**src/rtl/condicionador_pkg.sv**
```systemverilog
// Shared types for the push-button conditioner feeding semaforo_1.
package condicionador_pkg;
    typedef enum logic [1:0] {OCIOSO, FILTRA_SUBIDA, PRESSIONADO, FILTRA_DESCIDA} estado_t;
    localparam int CONTAGEM_W = 8;
endpackage

```
**src/rtl/condicionador_pulso_sincronizador.sv**
```systemverilog
// Multi-flop synchroniser for an asynchronous single-bit input.
module sincronizador #(
    parameter int STAGES = 2
) (
    input  logic clk,
    input  logic reset,
    input  logic d,
    output logic q
);
    logic [STAGES-1:0] ff;

    generate
        if (STAGES < 2) begin : g_chk_stages
            $error("sincronizador: STAGES must be >= 2");
        end
    endgenerate

    always_ff @(posedge clk or negedge reset) begin
        if (!reset) ff <= '0;
        else        ff <= {ff[STAGES-2:0], d};
    end

    assign q = ff[STAGES-1];
endmodule

```
**src/rtl/condicionador_pulso.sv**
```systemverilog
// Button conditioner: sync, debounce, one pulse per accepted press, pulse counter.
// Optional `AUTO_REPEAT_EN adds hold-to-repeat pulses while PRESSIONADO.
module condicionador_pulso
    import condicionador_pkg::*;
#(
    parameter int DEBOUNCE_CYCLES = 4,
    parameter int REPEAT_DELAY    = 16,
    parameter int REPEAT_PERIOD   = 8
) (
    input  logic                  clk,
    input  logic                  reset,
    input  logic                  botao_in,
    output logic                  pulso,
    output logic                  nivel,
    output logic [CONTAGEM_W-1:0] contagem_pulsos
);
    localparam int CNT_W = $clog2(DEBOUNCE_CYCLES + 1);
    localparam logic [CNT_W-1:0] CNT_FIM = CNT_W'(DEBOUNCE_CYCLES - 1);
    // With a single-cycle filter the FILTRA_* states are skipped entirely.
    localparam bit FILTRO_UNITARIO = (DEBOUNCE_CYCLES == 1);

    generate
        if (DEBOUNCE_CYCLES < 1) begin : g_chk_debounce
            $error("condicionador_pulso: DEBOUNCE_CYCLES must be >= 1");
        end
        if (REPEAT_PERIOD < 1 || REPEAT_DELAY < REPEAT_PERIOD) begin : g_chk_repeat
            $error("condicionador_pulso: need 1 <= REPEAT_PERIOD <= REPEAT_DELAY");
        end
    endgenerate

    logic             botao_s;
    estado_t          estado;
    logic [CNT_W-1:0] cnt;
    logic [CNT_W-1:0] cnt_nxt;
    logic             repete;

    sincronizador #(.STAGES(2)) u_sinc (
        .clk   (clk),
        .reset (reset),
        .d     (botao_in),
        .q     (botao_s)
    );

    // cnt counts stable samples beyond the first; accept when D samples seen.
    assign cnt_nxt = cnt + 1'b1;

`ifdef AUTO_REPEAT_EN
    localparam int REP_W = $clog2(REPEAT_DELAY + 1);
    logic [REP_W-1:0] rep;
    logic [REP_W-1:0] rep_nxt;

    assign rep_nxt = rep + 1'b1;
    assign repete  = (estado == PRESSIONADO) && botao_s && !pulso &&
                     (rep_nxt == REP_W'(REPEAT_DELAY));

    // Reloading to DELAY-PERIOD makes each later repeat land PERIOD cycles apart.
    always_ff @(posedge clk or negedge reset) begin
        if (!reset) begin
            rep <= '0;
        end else begin
            case (estado)
                PRESSIONADO:    if (botao_s) rep <= repete ? REP_W'(REPEAT_DELAY - REPEAT_PERIOD) : rep_nxt;
                FILTRA_DESCIDA: rep <= rep;
                default:        rep <= '0;
            endcase
        end
    end
`else
    assign repete = 1'b0;
`endif

    always_ff @(posedge clk or negedge reset) begin
        if (!reset) begin
            estado <= OCIOSO;
            cnt    <= '0;
            pulso  <= 1'b0;
            nivel  <= 1'b0;
        end else begin
            pulso <= repete;
            case (estado)
                OCIOSO: begin
                    nivel <= botao_s && FILTRO_UNITARIO;
                    if (botao_s) begin
                        cnt <= '0;
                        if (FILTRO_UNITARIO) begin
                            estado <= PRESSIONADO;
                            pulso  <= 1'b1;
                        end else begin
                            estado <= FILTRA_SUBIDA;
                        end
                    end
                end
                FILTRA_SUBIDA: begin
                    nivel <= botao_s && (cnt_nxt == CNT_FIM);
                    if (!botao_s) begin
                        estado <= OCIOSO;
                    end else if (cnt_nxt == CNT_FIM) begin
                        estado <= PRESSIONADO;
                        pulso  <= 1'b1;
                    end else begin
                        cnt <= cnt_nxt;
                    end
                end
                PRESSIONADO: begin
                    nivel <= botao_s || !FILTRO_UNITARIO;
                    if (!botao_s) begin
                        cnt    <= '0;
                        estado <= FILTRO_UNITARIO ? OCIOSO : FILTRA_DESCIDA;
                    end
                end
                FILTRA_DESCIDA: begin
                    nivel <= botao_s || (cnt_nxt != CNT_FIM);
                    if (botao_s)                 estado <= PRESSIONADO;
                    else if (cnt_nxt == CNT_FIM) estado <= OCIOSO;
                    else                         cnt    <= cnt_nxt;
                end
                default: begin
                    estado <= OCIOSO;
                    nivel  <= 1'b0;
                end
            endcase
        end
    end

    always_ff @(posedge clk or negedge reset) begin
        if (!reset)     contagem_pulsos <= '0;
        else if (pulso) contagem_pulsos <= contagem_pulsos + 1'b1;
    end
endmodule

```
**config.mk**
```make
export PLATFORM = ihp-sg13g2
export DESIGN_NAME = condicionador_pulso
export DESIGN_NICKNAME = d
export VERILOG_FILES = /design/src/rtl/condicionador_pkg.sv /design/src/rtl/condicionador_pulso_sincronizador.sv /design/src/rtl/condicionador_pulso.sv
export SDC_FILE = /design/constraint.sdc
export NUM_CORES = 1
export LEC_CHECK = 0
export BUFFER_PORTS_ARGS = -buffer_cell sg13g2_buf_4
export CAP_MARGIN = 0
export CORE_MARGIN = 24
export CORE_UTILIZATION = 30
export DETAILED_ROUTE_END_ITERATION = 10
export PLACE_DENSITY = 0.61
export SYNTH_ARGS = -nofsm -noshare
export SYNTH_HDL_FRONTEND = slang
export SYNTH_SLANG_ARGS = --single-unit
```
**constraint.sdc**
```tcl
create_clock -name clk -period 0.81 [get_ports clk]
set_clock_uncertainty 0.05 [all_clocks]
set_input_delay 0.1215 -clock clk [delete_from_list [all_inputs] [get_ports clk]]
set_output_delay 0.1215 -clock clk [all_outputs]
set_load 0.02 [all_outputs]
```
Yosys cells after proc, flatten, opt, wreduce, memory -nomap -nowiden
Cells that the tools add are included.
W data, S select, Z words.
Word-level totals
  word-level logic and storage cells: 41
  bits in registers: 17
  bits of input ports: 3
  output and inout port bits: 10
Cells by class
  equal/unequal tests: 11
  reduce and logical (&&, ||, !) cells: 5
  add/sub/neg operators: 2
  muxes and demuxes: 17
Operators by type and width (count)
  $mux W3: 5
  $mux W2: 6
  $pmux W3 S4: 1
  $add A8 B1 Y8 const B: 1
  $pmux W2 S4: 1
  $reduce_and A4 Y1: 2
  $ne A3 B2 Y1 const B: 2
  $eq A2 B2 Y1 const B: 2
  $ne A2 B1 Y1 const B: 2
  $ne A2 B2 Y1 const B: 2
  $pmux W1 S4: 1
  $add A3 B1 Y3 const B: 1
  $eq A3 B2 Y1 const B: 1
  $mux W1: 3
  $ne A3 B3 Y1 const B: 1
  $eq A2 B1 Y1 const B: 1
  $logic_not A2 Y1: 1
  $logic_and A1 B1 Y1: 1
  $logic_or A1 B1 Y1: 1

Logic depth before layout (Yosys ltp)
Gate-level depths: netlist of run 1.
  depth in word-level cells: 5
  mapped depth: 3
  gate-level depth less buffers: 3

Cells and area by module
A second synthesis of run 1 with hierarchy kept.
Unflattened totals
  cell total of the unflattened synthesis: 57
  area, all modules: 1275.5 um^2
Modules (own cells, without submodules)
  condicionador_pulso: area an instance 1177.5 um^2, sequential area each 734.8 um^2, times used 1, cells an instance 55
  sincronizador: area an instance 98.0 um^2, sequential area each 98.0 um^2, times used 1, cells an instance 2

Worst setup path before layout of run 1
No wires, ideal clock.
  path kind: register -> register
  from: reg pulso
  to: reg contagem_pulsos[6]
  cell stages (with the launch flop): 4
  library setup time: 0.125 ns
  period minus slack after synthesis: 0.881 ns
  arrival time: 0.707 ns
  path buffers: 0
  path slack: -0.071 ns
  data required time: 0.635 ns
  cell sequence: dfrbpq_1 > and4_1 > nand4_1 > xnor2_1
RTL lines
  start: declaration: line condicionador_pulso.sv:13  | output logic pulso,
  start signal: assignment: line condicionador_pulso.sv:79  | pulso <= repete;
  end signal: assignment: line condicionador_pulso.sv:127  | else if (pulso) contagem_pulsos <= contagem_pulsos + 1'b1;
  end: declaration: line condicionador_pulso.sv:15  | output logic [CONTAGEM_W-1:0] contagem_pulsos

Worst setup path in the final report of run 1
  from: reg contagem_pulsos[1]
  to: reg contagem_pulsos[6]
On the way
  cells in the longest elaborated chain, start to end: 1
Ends and longest elaborated chain (line)
  $add A8 B1 Y8: condicionador_pulso.sv:127
No other way between the ends.
A chain may end at the register's enable or synchronous reset.

==> summary.txt, run 1 <==
Place
  • Routability cong.: between 0.5 and 0.6
  • Dpl cell area: between 1500 and 2000 sq um
  • Pre-CTS setup slack: -0.00565 ns
  • Placed Cells incl. Taps: slightly above 80
  • Dpl hpwl: ~1500 um
  • IO buf count: 12

Die
  • Num rows: 16
  • Die Span Y: ~110 um
  • Initial core utilization: 0.323
  • N_taps: 0
  • Core Area: 3920 sq um
  • Die ar.: roughly 13000 sq um
  • Die Wd: roughly 110 um
  • Ports: 13

Drt
  • Final ANT Viol Nets: 0
  • Drt drc: 0
  • DRT Wirelength: 2160 um
  • Via-per-instance ratio: 5.28
  • Metal3 Routed Length: roughly 1100 um
  • DRT iter0 DRCs: 16
  • Metal4 wire len: 63 um
  • Total vias in the final route: 512
  • DRT Pass-1 Iters: 3
  • Routed WL per cell: 22.3 um
  • Metal2 WL: 1010 um

Yosys
  • Post-synthesis compound-gate area fraction: 0.0301
  • Sequential fraction of the synthesis area: 0.659
  • Largest area contributor in the netlist: dfrbpq_1
  • Largest family of logic cells by synthesized area: simple AND/OR/NAND/NOR gates
  • Yosys top cell area share: 0.659
  • Post-synthesis cell count: 55
  • Synth Warn #: 1
  • Synthesized Nets: 58
  • Netlist cell types: 17
  • XOR/XNOR share of the synthesized area: 0.103
  • Top post-synthesis cells by area: dfrbpq_1 (66%), xnor2_1 (8.0%), mux2_1 (2.9%)
  • Cell Area, Synth: 1260 sq um
  • Post-synthesis average cell area: 23.0 sq um
  • #FFs+latches synth: 17
  • Synth Flop Type: dfrbpq_1
  • Mux contribution to synthesized area: 0.0287
  • Post-synthesis simple-gate area fraction: 0.162

Status
  • Failing checks: setup timing
  • Outcome: complete, but fails checks

STA
  • Final worst-path cycle share: 1.01
  • Minimum hold slack: 0.0629 ns
  • Final min period: 0.819 ns
  • Slew @ Worst Pin: 0.255 ns
  • Unrepaired setup endpoints after global routing: yes
  • Final setup violation count: 3
  • Fmax: 1220 MHz
  • Pins over their fanout limit: 0
  • Post-route setup slack: -0.00910 ns
  • Final hold violations: 0
  • Setup_tns: -0.0204 ns
  • Slew margin rel.: 0.898
  • Final slew viol count: 0

Finish
  • Share of cells above drive strength 1: 0.330
  • Cell Count, Final, Fillers Out: 97
  • Post-layout nets: 99
  • Design Area, Final: 1720 sq um
  • Layout area overhead: 36.0%
  • Final Util: 0.439
  • Number of inserted diodes: 0

Critical path
  • Max incr delay on CP: 0.21 ns
  • Slowest CP cell: dfrbpq_2
  • Critical path launch point type: register
  • CP endpoint kind: register
  • Crit-path max FO: 3
  • Buf/Inv on CP: 0
  • Worst Path Required: between 0.8 and 0.9 ns
  • FF-to-FF Start: contagem_pulsos[1]
  • Worst setup path class: reg2reg
  • Critical-path cell list: and4_1, nand4_1, xnor2_1
  • CP arrival: around 0.84 ns
  • Worst setup path startpoint: contagem_pulsos[1]
  • CP delay by family, top: simple AND/OR/NAND/NOR gates

Clocking
  • Clock Latency Late Sink: 0.19 ns
  • CTS root buf: buf_2
  • CTS H-Tree Depth: 2
  • Clk slew on worst S/H paths: 0.06 ns
  • CTS Buf Count: 5
  • CTS tree: built
  • CTS Buffer Depth: 2
  • Sink Count: 17

Power
  • Leakage: ~150 nW
  • Design Power: 2.48 mW
  • Max IR drop VDD: 9300 uV
  • Power Density: 1440 nW/um^2

Global route
  • Vias in the first global route: 540
  • First-pass GRT wire length: 3200 um
  • Largest net degree at the start of global routing: 9
  • Initial antenna violation count: 0
  • Tot GR Track Use: 0.0248
  • Global route overflow: 0

Min path
  • Hold crit path type: in2async

Flow run
  • Max Cap Violations: 0
==> worst reg2reg max path, stage delays in order, from the launching register on <==
cell and delay, ns:
dfrbpq_2 0.21, and4_1 0.19, nand4_1 0.14, xnor2_1 0.12
==> state kept, by name, summed over array words and instances, names as in the netlist <==
signal	flops
estado	2
pulso	1
cnt	3
nivel	1
contagem_pulsos	8
u_sinc.ff	2
==> where the power goes <==
group	internal (mW)	switching, mW
combinational	0.346	0.285
clock	0.134	0.194
sequential	1.43	0.0906
total	1.91	0.570
==> cell usage in the layout, fill, tap and decap left out, drive strengths merged <==
| master | count |
|---|---|
| a22oi | 1 |
| and2 | 2 |
| and4 | 1 |
| buf | 38 |
| dfrbpq | 17 |
| dlygate4sd3 | 1 |
| inv | 5 |
| mux2 | 2 |
| nand2 | 4 |
| nand2b | 2 |
| nand3 | 3 |
| nand4 | 3 |
| nor2 | 2 |
| nor2b | 2 |
| nor4 | 2 |
| o21ai | 3 |
| xnor2 | 7 |
| xor2 | 2 |
==> worst paths after layout <==
kind | slack, ns | to | cells past startpoint
worst max-delay path | -0.009 | contagem_pulsos[6] | 3
worst max register to register | -0.009 | contagem_pulsos[6] | 3
min in group clk | 0.15 | u_sinc.ff[1] | 0
max in group asynchronous | 0.45 | nivel | 2
worst min-delay path | 0.06 | u_sinc.ff[1] | 1
worst min register to register | 0.15 | u_sinc.ff[1] | 0
==> kinds of logic after synthesis <==
kind of cell / count (synthesis)
buf+inv: 2
flops: 17
mux: 2
simple gates: 21
xor+xnor: 9
compound gates: 4
==> what timing repair did <==
item | in CTS | in global routing
hold buffers | 1 | 0
endpoints found under the setup margin | 6 | 13
pin swaps | 2 | 5
endpoints found under the hold margin | 1 | 0
resized for setup | 2 | 4
setup buffers | 3 | 3
==> cell type report <==
| class | instances | area (sq um) |
|---|---|---|
| Timing Repair Buffer | 34 | 381 |
| Fill cell | 239 | 2200 |
| Inverter | 2 | 21.8 |
| Clock buffer | 5 | 45.4 |
| Multi-Input combinational cell | 36 | 410 |
| Sequential cell | 17 | 846 |
| Clock inverter | 3 | 16.3 |
==> cell usage after synthesis, drive strengths merged, types with 2 or more instances <==
library cell,count
nor4,2
xor2,2
nand4,3
o21ai,3
xnor2,7
nand2,4
nor2b,2
mux2,2
nand2b,2
inv,2
nor2,2
and2,2
dfrbpq,17
nand3,3
==> routing by layer <==
metal	up-vias	global-route usage	part of all wire
Metal2	221	0.0525	0.47
Metal5	-	0	0
Metal1	285	-	-
Metal3	6	0.0469	0.50
Metal4	0	0	0.029
(Power assumes the default switching activity.)
==> inputs of run 2 (changes only) <==
--- a/config.mk
+++ b/config.mk
@@ -10,7 +10,8 @@
 export CORE_MARGIN = 24
 export CORE_UTILIZATION = 30
 export DETAILED_ROUTE_END_ITERATION = 10
-export PLACE_DENSITY = 0.61
+export GPL_ROUTABILITY_DRIVEN = 0
+export PLACE_DENSITY = 0.52
 export SYNTH_ARGS = -nofsm -noshare
 export SYNTH_HDL_FRONTEND = slang
 export SYNTH_SLANG_ARGS = --single-unit
==> run 2 against run 1 <==
The flow still finishes with violations (setup timing). Combinational power grew 8.9%. First-iteration DRC count grew 81%. Power grew 3.0%. Clock-buffer cell count is the same. Clock power grew 2%. Worst hold slack lost 0.015 ns. Core utilization grew 0.69 points. Non-clock buffer count is the same. Global-route usage grew 0.24 points. Maximum frequency shrank 0.50%. Sequential share of layout area shrank 0.66 points. Critical path type unchanged.
==> summary.txt, run 2 (same netlist as run 1, synthesis figures left out) <==
Finish
  • Share of cells above drive strength 1: 0.412 (+0.0825)
  • Max reg flops: 8 (unchanged)
  • Highest-count cells in the layout ignoring fill and taps: buf_2 (12), buf_4 (12), buf_1 (12)
  • Biggest registers after layout: contagem_pulsos: 8 flops, cnt: 3 flops
  • Number of inserted diodes: 0 (unchanged)
  • Fillcell total: 242 (+1.3%)
  • Layout area overhead: 38.2%
  • Biggest register: contagem_pulsos
  • Post-layout nets: 99 (unchanged)

Die
  • Die Wd: 113 um (unchanged)
  • Initial core utilization: 0.323 (unchanged)
  • Ports: 13 (unchanged)
  • Die Span Y: 113 um (unchanged)
  • Num rows: 16 (unchanged)
  • Core Area: 3920 sq um (unchanged)
  • N_taps: 0 (unchanged)
  • Die ar.: 12800 sq um (unchanged)

Drt
  • Drt drc: 0 (unchanged)
  • Total vias in the final route: 535 (+4.5%)
  • Via-per-instance ratio: 5.52 (+4.5%)
  • DRT iter0 DRCs: 29 (+13)
  • Routed WL per cell: 23.2 um (+4.3%)
  • DRT Pass-1 Iters: 4 (+1)
  • DRT Wirelength: 2250 um (+4.3%)
  • Final ANT Viol Nets: 0 (unchanged)

Critical path
  • CP arrival: 0.85 ns (about the same)
  • R2r setup slk: -0.01 ns (about the same)
  • R2r endpoint: pulso
  • Crit-path max FO: 3 (unchanged)
  • R2R depth: 4 (+1)
  • Worst Path Required: 0.84 ns (about the same)
  • Critical Path Sink: pulso
  • Worst setup path class: reg2reg
  • Worst setup path startpoint: estado[0]
  • FF-to-FF Start: estado[0]
  • CP endpoint kind: register
  • Critical path launch point type: register

Global route
  • Tot GR Track Use: 0.0272 (+0.00238)
  • Metal3 Use GR: 0.0437 (-0.00316)
  • Largest net degree at the start of global routing: 9 (unchanged)
  • Initial antenna violation count: 0 (unchanged)
  • Metal2 track demand over resource: 0.0676 (+0.0151)
  • GR Layer Usage Metal4: 0 (unchanged)
  • Global route overflow: 0 (unchanged)
  • GR peak layer: Metal2
  • Vias in the first global route: 547 (+1.3%)
  • First-pass GRT wire length: 3530 um (+10%)

Power
  • Leakage: 146 nW (-0.98%)
  • Max IR drop VDD: 4970 uV (-47%)
  • Design Power: 2.55 mW (+3.0%)
  • Power Density: 1460 nW/um^2 (+1.4%)

Place
  • IO buf count: 12 (unchanged)
  • Pre-CTS setup slack: -0.00575 ns (-0.000105 ns)
  • Dpl hpwl: 1550 um (+0.56%)

STA
  • Final min period: 0.823 ns (+0.00409 ns)
  • Fmax: 1210 MHz (-0.50%)
  • Post-route setup slack: -0.0132 ns (-0.00409 ns)
  • Final slew viol count: 0 (unchanged)
  • Slew @ Worst Pin: 0.195 ns (-0.0607 ns)
  • Unrepaired setup endpoints after global routing: yes
  • Slew margin rel.: 0.922 (+0.0242)
  • Final hold violations: 0 (unchanged)
  • Final worst-path cycle share: 1.02 (+0.00505)
  • Pins over their fanout limit: 0 (unchanged)
  • Final setup violation count: 2 (-1)

Clocking
  • CTS Buffer Depth: 2 (unchanged)
  • CTS H-Tree Depth: 2 (unchanged)
  • Clk slew on worst S/H paths: 0.06 ns (about the same)
  • CTS Buf Count: 5 (unchanged)
  • Sink Count: 17 (unchanged)
  • CTS tree: built
  • Clock Latency Late Sink: 0.19 ns (about the same)
  • CTS root buf: buf_2

Flow run
  • Max Cap Violations: 0 (unchanged)

Status
  • Failing checks: setup timing
  • Outcome: complete, but fails checks

Min path
  • Hold crit path type: in2async
==> run 2: cell types whose count changed in the layout (fill, tap and decap cells not counted) <==
cell,previous run,this run
nor4_2,1,2
nor4_1,1,0
nor2b_1,2,1
nor2b_2,0,1
nand2_1,4,3
buf_1,16,12
dfrbpq_2,7,8
dfrbpq_1,10,9
nand2_2,0,1
buf_2,8,12
==> run 2: cell type report <==
class | count | area (sq um) | share of cell area
repair buffers | 34 | 388 | 0.222
flip-flops and latches | 17 | 847 | 0.485
multi-input cells | 36 | 428 | 0.245
clock buffers | 5 | 45.4 | 0.0260
clock inverters | 3 | 16.3 | 0.00935
inverters | 2 | 21.8 | 0.0125
==> run 2: routing by layer <==
metal / up-vias / wire (um)
Metal5: - / 0
Metal4: 0 / 32
Metal3: 10 / 1080
Metal2: 242 / 1150
Metal1: 283 / -
==> run 2: power breakdown <==
part           internal (mW)  switching (mW)
logic                  0.387           0.301
registers               1.43           0.104
clock network          0.134           0.200
total                   1.95           0.604
==> run 2: metrics by stage <==
step,area (sq um),setup TNS (ns),std cells,utilization,hold slack [ns]
floorplan,1270,-0.00843,55,-,0.104
global placement,1570,0,83,0.400,0.136
detailed placement,1570,-0.00575,83,0.400,0.137
CTS,1670,-0.0155,93,0.427,0.0438
global route,1750,-0.230,97,0.446,0.0243
finish,1750,-0.0138,97,0.446,0.0478
==> run 2: timing repair <==
action / in CTS / in global routing
hold buffers: 1 / 0
endpoints found under the hold margin: 1 / 0
endpoints found under the setup margin: 4 / 15
resized for setup: 6 / 7
pin swaps: 2 / 6
setup buffers: 1 / 4
==> run 2: critical path, stage by stage (launching register included) <==
cell and delay (ns):
dfrbpq_2 0.21, inv_4 0.03, nor4_2 0.20, buf_2 0.14, and2_1 0.08
==> run 2: worst min path at each step <==
| stage | slack (ns) | to |
|---|---|---|
| 6_report | 0.05 | estado[0] |
| 3_5_place_dp | 0.14 | u_sinc.ff[1] |
| 3_3_place_gp | 0.14 | u_sinc.ff[1] |
| 5_1_grt | 0.02 | estado[0] |
| 2_1_floorplan | 0.10 | u_sinc.ff[0] |
| 4_1_cts | 0.04 | estado[0] |
